File: config.mk
export PLATFORM = ihp-sg13g2
export DESIGN_NAME = align_accum
export DESIGN_NICKNAME = d
export VERILOG_FILES = /design/src/rtl/align_accum_pkg.sv /design/src/rtl/sm_to_tc.sv /design/src/rtl/align_accum.sv
export SDC_FILE = /design/constraint.sdc
export NUM_CORES = 1
export LEC_CHECK = 0
export BUFFER_PORTS_ARGS = -buffer_cell sg13g2_buf_2
export CORE_MARGIN = 25
export CORE_UTILIZATION = 35
export DETAILED_ROUTE_END_ITERATION = 12
export PLACE_DENSITY = 0.54
export SKIP_CTS_REPAIR_TIMING = 1
export SLEW_MARGIN = 20
export SYNTH_ARGS = -nofsm -noshare
export SYNTH_HDL_FRONTEND = slang
export SYNTH_SLANG_ARGS = --single-unit
File: constraint.sdc
create_clock -name clk -period 3.6 [get_ports clk]
set_input_delay 0.18 -clock clk [delete_from_list [all_inputs] [get_ports clk]]
set_output_delay 0.18 -clock clk [all_outputs]
set_load 0.1 [all_outputs]
File: src/rtl/align_accum_pkg.sv
// Shared MAC definitions: operand widths and the align_accum state encoding.
package align_accum_pkg;

    localparam int PP_W  = 14;
    localparam int EXP_W = 6;

    localparam logic [1:0] ST_IDLE_ENC  = 2'd0;
    localparam logic [1:0] ST_ACCUM_ENC = 2'd1;
    localparam logic [1:0] ST_HOLD_ENC  = 2'd2;

    typedef enum logic [1:0] {
        ST_IDLE  = ST_IDLE_ENC,
        ST_ACCUM = ST_ACCUM_ENC,
        ST_HOLD  = ST_HOLD_ENC
    } state_t;

endpackage

File: src/rtl/sm_to_tc.sv
// Sign-magnitude to two's-complement converter, zero-extending the magnitude to ACC_W.
module sm_to_tc
    import align_accum_pkg::*;
#(
    parameter int ACC_W = 19
) (
    input  logic [PP_W-1:0]  mag,
    input  logic             sign,
    output logic [ACC_W-1:0] tc
);

    logic [ACC_W-1:0] mag_ext;

    // Negating a zero magnitude yields zero, so "-0" needs no special case.
    assign mag_ext = {{(ACC_W - PP_W){1'b0}}, mag};
    assign tc      = sign ? (-mag_ext) : mag_ext;

endmodule

File: src/rtl/align_accum.sv
// Accumulates a group of aligned sign-magnitude partial products into one
// two's-complement sum and hands it to the normaliser over valid/ready.
module align_accum
    import align_accum_pkg::*;
#(
    parameter int MAX_TERMS = 16,
    parameter int ACC_W     = 19,
    parameter int CNT_W     = 5
) (
    input  logic             clk,
    input  logic             rst,
    input  logic             in_valid,
    output logic             in_ready,
    input  logic [PP_W-1:0]  shifted_unsign_pp,
    input  logic             pp_sign,
    input  logic [EXP_W-1:0] max_exp,
    input  logic             in_last,
    output logic             out_valid,
    input  logic             out_ready,
    output logic [ACC_W-1:0] acc_sum,
    output logic [EXP_W-1:0] acc_exp,
    output logic [CNT_W-1:0] acc_terms,
    output logic             exp_mismatch,
    output logic             forced_close
);

    // Handshake: a transfer happens on a rising edge where valid && ready are
    // both high; valid and its payload stay stable until that edge.

    state_t           state;
    logic [ACC_W-1:0] term;
    logic [CNT_W-1:0] next_cnt;
    logic             reach_max;
    logic             accept;

    sm_to_tc #(.ACC_W(ACC_W)) u_sm_to_tc (
        .mag  (shifted_unsign_pp),
        .sign (pp_sign),
        .tc   (term)
    );

    assign accept    = in_valid && in_ready;
    assign next_cnt  = acc_terms + CNT_W'(1);
    assign reach_max = (next_cnt == CNT_W'(MAX_TERMS));

    always_ff @(posedge clk or posedge rst) begin
        if (rst) begin
            state        <= ST_IDLE;
            in_ready     <= 1'b0;
            out_valid    <= 1'b0;
            acc_sum      <= '0;
            acc_exp      <= '0;
            acc_terms    <= '0;
            exp_mismatch <= 1'b0;
            forced_close <= 1'b0;
        end else begin
            case (state)
                ST_IDLE: begin
                    // in_ready is low for the first cycle out of reset.
                    in_ready <= 1'b1;
                    if (accept) begin
                        acc_sum      <= term;
                        acc_terms    <= CNT_W'(1);
                        acc_exp      <= max_exp;
                        exp_mismatch <= 1'b0;
                        forced_close <= 1'b0;
                        if (in_last || (MAX_TERMS == 1)) begin
                            state     <= ST_HOLD;
                            in_ready  <= 1'b0;
                            out_valid <= 1'b1;
                        end else begin
                            state <= ST_ACCUM;
                        end
                    end
                end
                ST_ACCUM: begin
                    if (accept) begin
                        acc_sum   <= acc_sum + term;
                        acc_terms <= next_cnt;
                        if (max_exp != acc_exp) begin
                            exp_mismatch <= 1'b1;
                        end
                        if (in_last || reach_max) begin
                            state        <= ST_HOLD;
                            in_ready     <= 1'b0;
                            out_valid    <= 1'b1;
                            forced_close <= !in_last;
                        end
                    end
                end
                ST_HOLD: begin
                    if (out_ready) begin
                        state     <= ST_IDLE;
                        out_valid <= 1'b0;
                        in_ready  <= 1'b1;
                    end
                end
                default: begin
                    state     <= ST_IDLE;
                    in_ready  <= 1'b0;
                    out_valid <= 1'b0;
                end
            endcase
        end
    end

endmodule

# After elaboration in Yosys (flattened, before gate mapping)
# Cells that the tools add are included.
# totals
reg_bits	36
out_inout_bits	34
# classes
n_addsub	3
eq_ne	10
n_reduce_logical	12
muxes	32
# op_table
operator	n
19-bit 2-to-1 mux	3
19-bit one-hot mux with 2 select lines	1
19-bit adder	1
14-bit negator with 19-bit output	1
1-bit 2-to-1 mux	15
2-bit inequality test (second input constant)	6
4-bit AND reduction	3
2-bit 2-to-1 mux	5
5-bit 2-to-1 mux	2
5-bit one-hot mux with 2 select lines	1
6-bit inequality test	1
1-bit one-hot mux with 3 select lines	2
2-bit one-hot mux with 3 select lines	1
3-bit AND reduction	2
5-bit by 1-bit adder with 5-bit output (second input constant)	1
5-bit == test (second input constant)	1
5-bit AND reduction	1
1-bit one-hot mux with 2 select lines	2
2-bit by 1-bit == test with 1-bit output (second input constant)	1
2-bit == test (second input constant)	1
2-bit logical NOT	1
2-bit AND reduction	1
2-bit nonzero test	1
1-bit logical AND	1
2 further kinds	2

# Longest topological paths before layout
# depth
ltp_word	6
mapped_depth	18

# By module
# Synthesis repeated with hierarchy kept, for this count alone.
# unflattened
cells_unflattened	429
hier_area_um2	5546.2
# modules_own_cells
mod	instances	cells_per_inst	area_each_um2
align_accum	1	384	5074.4
sm_to_tc	1	45	471.7

# Worst setup path before layout
# Ideal clock, no wire load.
# synth_timing
kind	reg-to-reg
startpoint	reg acc_sum[1]
endpoint	reg acc_sum[17]
t_required_ns	3.461
path_slack_ns	1.106
arrival_ns	2.355
path_stages_with_launch	16
synth_period_minus_slack_ns	2.494
cell_sequence	dfrbpq_1 > buf_1 > o21ai_1 > a221oi_1 > nor3_1 > a21oi_1 > a221oi_1 > nor4_1 > nor3_2 > a21o_1 > buf_4 > a22oi_1 > nor3_2 > mux2_1 > mux2_1 > a221oi_1
# synth_via
elab_chain_cells	3
# synth_rtl
element	line_no	rtl
start: declaration	align_accum.sv:20	output logic [ACC_W-1:0] acc_sum,
start signal: assignment	align_accum.sv:62	acc_sum <= term;
start signal: assignment	align_accum.sv:78	acc_sum <= acc_sum + term;
19-bit adder	align_accum.sv:78	
19-bit 2-to-1 mux	align_accum.sv:77	if (accept) begin
19-bit one-hot mux with 2 select lines	align_accum.sv:57	case (state)
# No other way between the ends. The select of a mux whose other input is x is not followed.
# A chain may end at the register's enable or synchronous reset.

# Final worst setup path
# layout_timing
startpoint	in shifted_unsign_pp[1]
endpoint	reg acc_sum[15]
# layout_via
elab_chain_cells	5
# layout_rtl
element	line_no	rtl
start: declaration	align_accum.sv:14	input logic [PP_W-1:0] shifted_unsign_pp,
14-bit negator with 19-bit output	sm_to_tc.sv:16	assign tc = sign ? (-mag_ext) : mag_ext;
19-bit 2-to-1 mux *	sm_to_tc.sv:16	
19-bit adder	align_accum.sv:78	
19-bit 2-to-1 mux	align_accum.sv:77	
19-bit one-hot mux with 2 select lines *	align_accum.sv:57	
# Every way passes the cells marked *; elsewhere a longest branch is shown, timed or not. The select of a mux whose other input is x is not followed.

==> impl_results.md <==
* Placeable Area at 15700 um2
* CP required at 3.70 ns
* First-pass GRT wire length at 18700 um
* Synth Register Bits at 36
* Initial antenna violation count at 0
* Tap cells at 0
* Relative slew slack at 82.6%
* Crit end category: register
* Kind of critical path: input pin to register
* RSZ-0062 raised after global routing: no
* Depth of the worst register-to-register path at 14
* Mapped Nets at 450
* Max-cap violation count at 0
* Crit path max fanout at 8
* Drt total wl at 11900 um
* Max stage delay cell, worst path: or4_1
* Die Wd at 177 um
* Port bufs at 59
* # diodes at 0
* Pins over their fanout limit at 0
* CTS tree: done
* Routed wl Metal3 at 4910 um
* Ys flop type: dfrbpq_1
* Uppermost layer routed: Metal4
* Register area share after synthesis at 31.4%
* CP startpoint: shifted_unsign_pp[1]
* Gpl congestion at 0.478
* Leading cell type in the layout, fill and taps excluded: buf_2
* Number of distinct library cells after synthesis at 33
* Fmax at 368 MHz
* Yosys top cell area share at 31.4%
* Worst-path clk slew at 0.04 ns
* Routed length on Metal4 at 158 um
* Layout overhead on the synthesized area at 9.60%
* Reg area at 1760 um2
* CTS Root Cell: buf_4
* Worst setup SP type: input pin
* Status: complete, no violations
* Slowest stage delay, CP at 0.32 ns
* Avg WL per Cell at 24.6 um
* Largest cells by area after synthesis: dfrbpq_1 31%, o21ai_1 8.7%, mux2_1 7.8%
* Die Y at 177 um
* Worst hold path class: input pin to register
* Clock buffer count from CTS at 9
* Clk Latency, worst-skew pair at 0.24 ns
* Period utilisation layout at 75.6%
* Flop-to-flop setup slack at 1.06 ns
* Final #Nets at 509
* Worst-Margin Slew at 0.436 ns
* Final min period at 2.72 ns
* Crit-path cells: buf_2 -> or4_1 -> nor4_2 -> nand3b_1 -> nand2_1 -> xnor2_1 -> nand2b_1 -> and2_1 -> a221oi_1 -> a22oi_1 -> nor3_2 -> buf_1 -> mux2_1 -> o21ai_1 -> a22oi_1
* Mean Syn Cell Area at 13.2 um2
* Routed vias at 2999
* Setup TNS at 0 ns
* HPWL after detailed placement at 9470 um
* Hold Fails Final Rpt at 0
* Synth area leader: dfrbpq_1
* Initial DRC count at 136
* Max H-tree Level at 3
* Clock Path Buffers at 2
* Rows at 33
* Critical Path Sink: acc_sum[15]
* CP most frequent cell: a22oi_1
* DRC Markers at 0
* Worst r2r dst: acc_sum[15]
* Slew Limit Fails at 0
* Initial cell density of the core at 35.8%
* Number of global-route vias before repair at 2883
* Antenna Violating Nets Remaining at 0
* Setup Viol. Count Final at 0
* Total track usage at 5.17%
* Cell area after synthesis at 5610 um2
* Yosys warnings at 1
* Power per cell area at 423 nW/um2
* Die Area at 31200 um2
* Non-Filler Cell Area, Final at 6150 um2
* Iteration count of the initial detailed-routing pass at 4
* Largest net degree at the start of global routing at 9
* Wire length on Metal2 at 6850 um
* Placement Cell Area at 6000 um2
* IO Count at 60
* Most frequent cells in the layout: 59 x buf_2, 54 x o21ai_1, 44 x nor2_1
* Area of the multi-input gates at 3390 um2
* Peak VDD IR at 4.17 mV
* P_leak at 617 nW
* Via density at 6.18
* Fillers at 1034
* Clk_skew at 0.00827 ns
* Data arrival, critical path at 2.82 ns
* Layout cell share with drive strength beyond 1 at 15.5%
* Worst R2R Start: acc_sum[1]
* Synth Instances at 424
* Grt total ovfl at 0
* CTS sink count at 36
## state kept, by name, summed over array words and instances, names as in the netlist
signal	count
acc_sum	19
acc_exp	6
acc_terms	5
state	2
exp_mismatch	1
forced_close	1
in_ready	1
out_valid	1
## per-stage QoR
stage               setup WS [ns]  util (%)  cells  power, W  hold WS, ns
finish                      0.879      39.2    485   0.00260        0.115
global route                0.622      39.2    485   0.00277       0.0982
CTS                         0.931      39.2    485   0.00263        0.104
detailed placement          0.687      38.2    472   0.00242        0.281
global placement            0.769      38.2    472   0.00240        0.274
floorplan                    1.11         -    424   0.00215        0.262
## per-layer routing
metal / vias to the layer above / track usage, %
Metal4: 0 / 0
Metal5: - / 0
Metal2: 1339 / 13.5
Metal3: 36 / 7.84
Metal1: 1624 / -
## synth_stat cells (all sizes together) (4+ instances only)
master and instances:
mux2 24, nand3 16, nand2b 14, xnor2 17
a21oi 22, a21o 11, nand2 38, nor2 44
nor2b 7, nor4 12, buf 34, a221oi 6
xor2 7, nor3 10, a22oi 23, o21ai 54
and2 6, inv 27, nand4 4, dfrbpq 36
## worst min-delay path by stage
stage | slack (ns) | cells after the start | end | startpoint
floorplan | 0.26 | 1 | state[1] | out_ready
global placement | 0.27 | 2 | exp_mismatch | exp_mismatch
detailed placement | 0.28 | 2 | exp_mismatch | exp_mismatch
CTS | 0.10 | 2 | state[1] | out_ready
global route | 0.1 | 2 | state[1] | out_ready
finish | 0.12 | 2 | state[1] | out_ready
## power by group
part	internal (W)	switching, W
logic	0.000435	0.00104
clock network	0.0000950	0.000104
registers	0.000781	0.000142
total	0.00131	0.00129
## area by class of cell
class | instances | area share (%)
sequential | 36 | 28.7
inverter | 27 | 2.39
clock buffer | 9 | 2.12
timing repair buffer | 82 | 11.4
clock inverter | 4 | 0.354
multi-input combinational | 327 | 55.1
## cells by family (layout without fill, tap and decap cells)
kind of cell              after synthesis  in the layout  synth area share, %
and+or+nand+nor                       163            163                 25.6
buffers and inverters                  61            122                 8.24
xor gates and xnor gates               24             24                 6.21
AOI/OAI and AO/OA                     116            116                 20.8
muxes                                  24             24                 7.76
DFF                                    36             36                 31.4
## critical path: cells and delay by family
family / cells / cell delay (ns)
compound gates: 4 / 0.62
xor+xnor: 1 / 0.14
buf+inv: 2 / 0.29
mux: 1 / 0.19
simple gates: 7 / 1.39
Note: power is estimated with default switching activity, not from simulation.
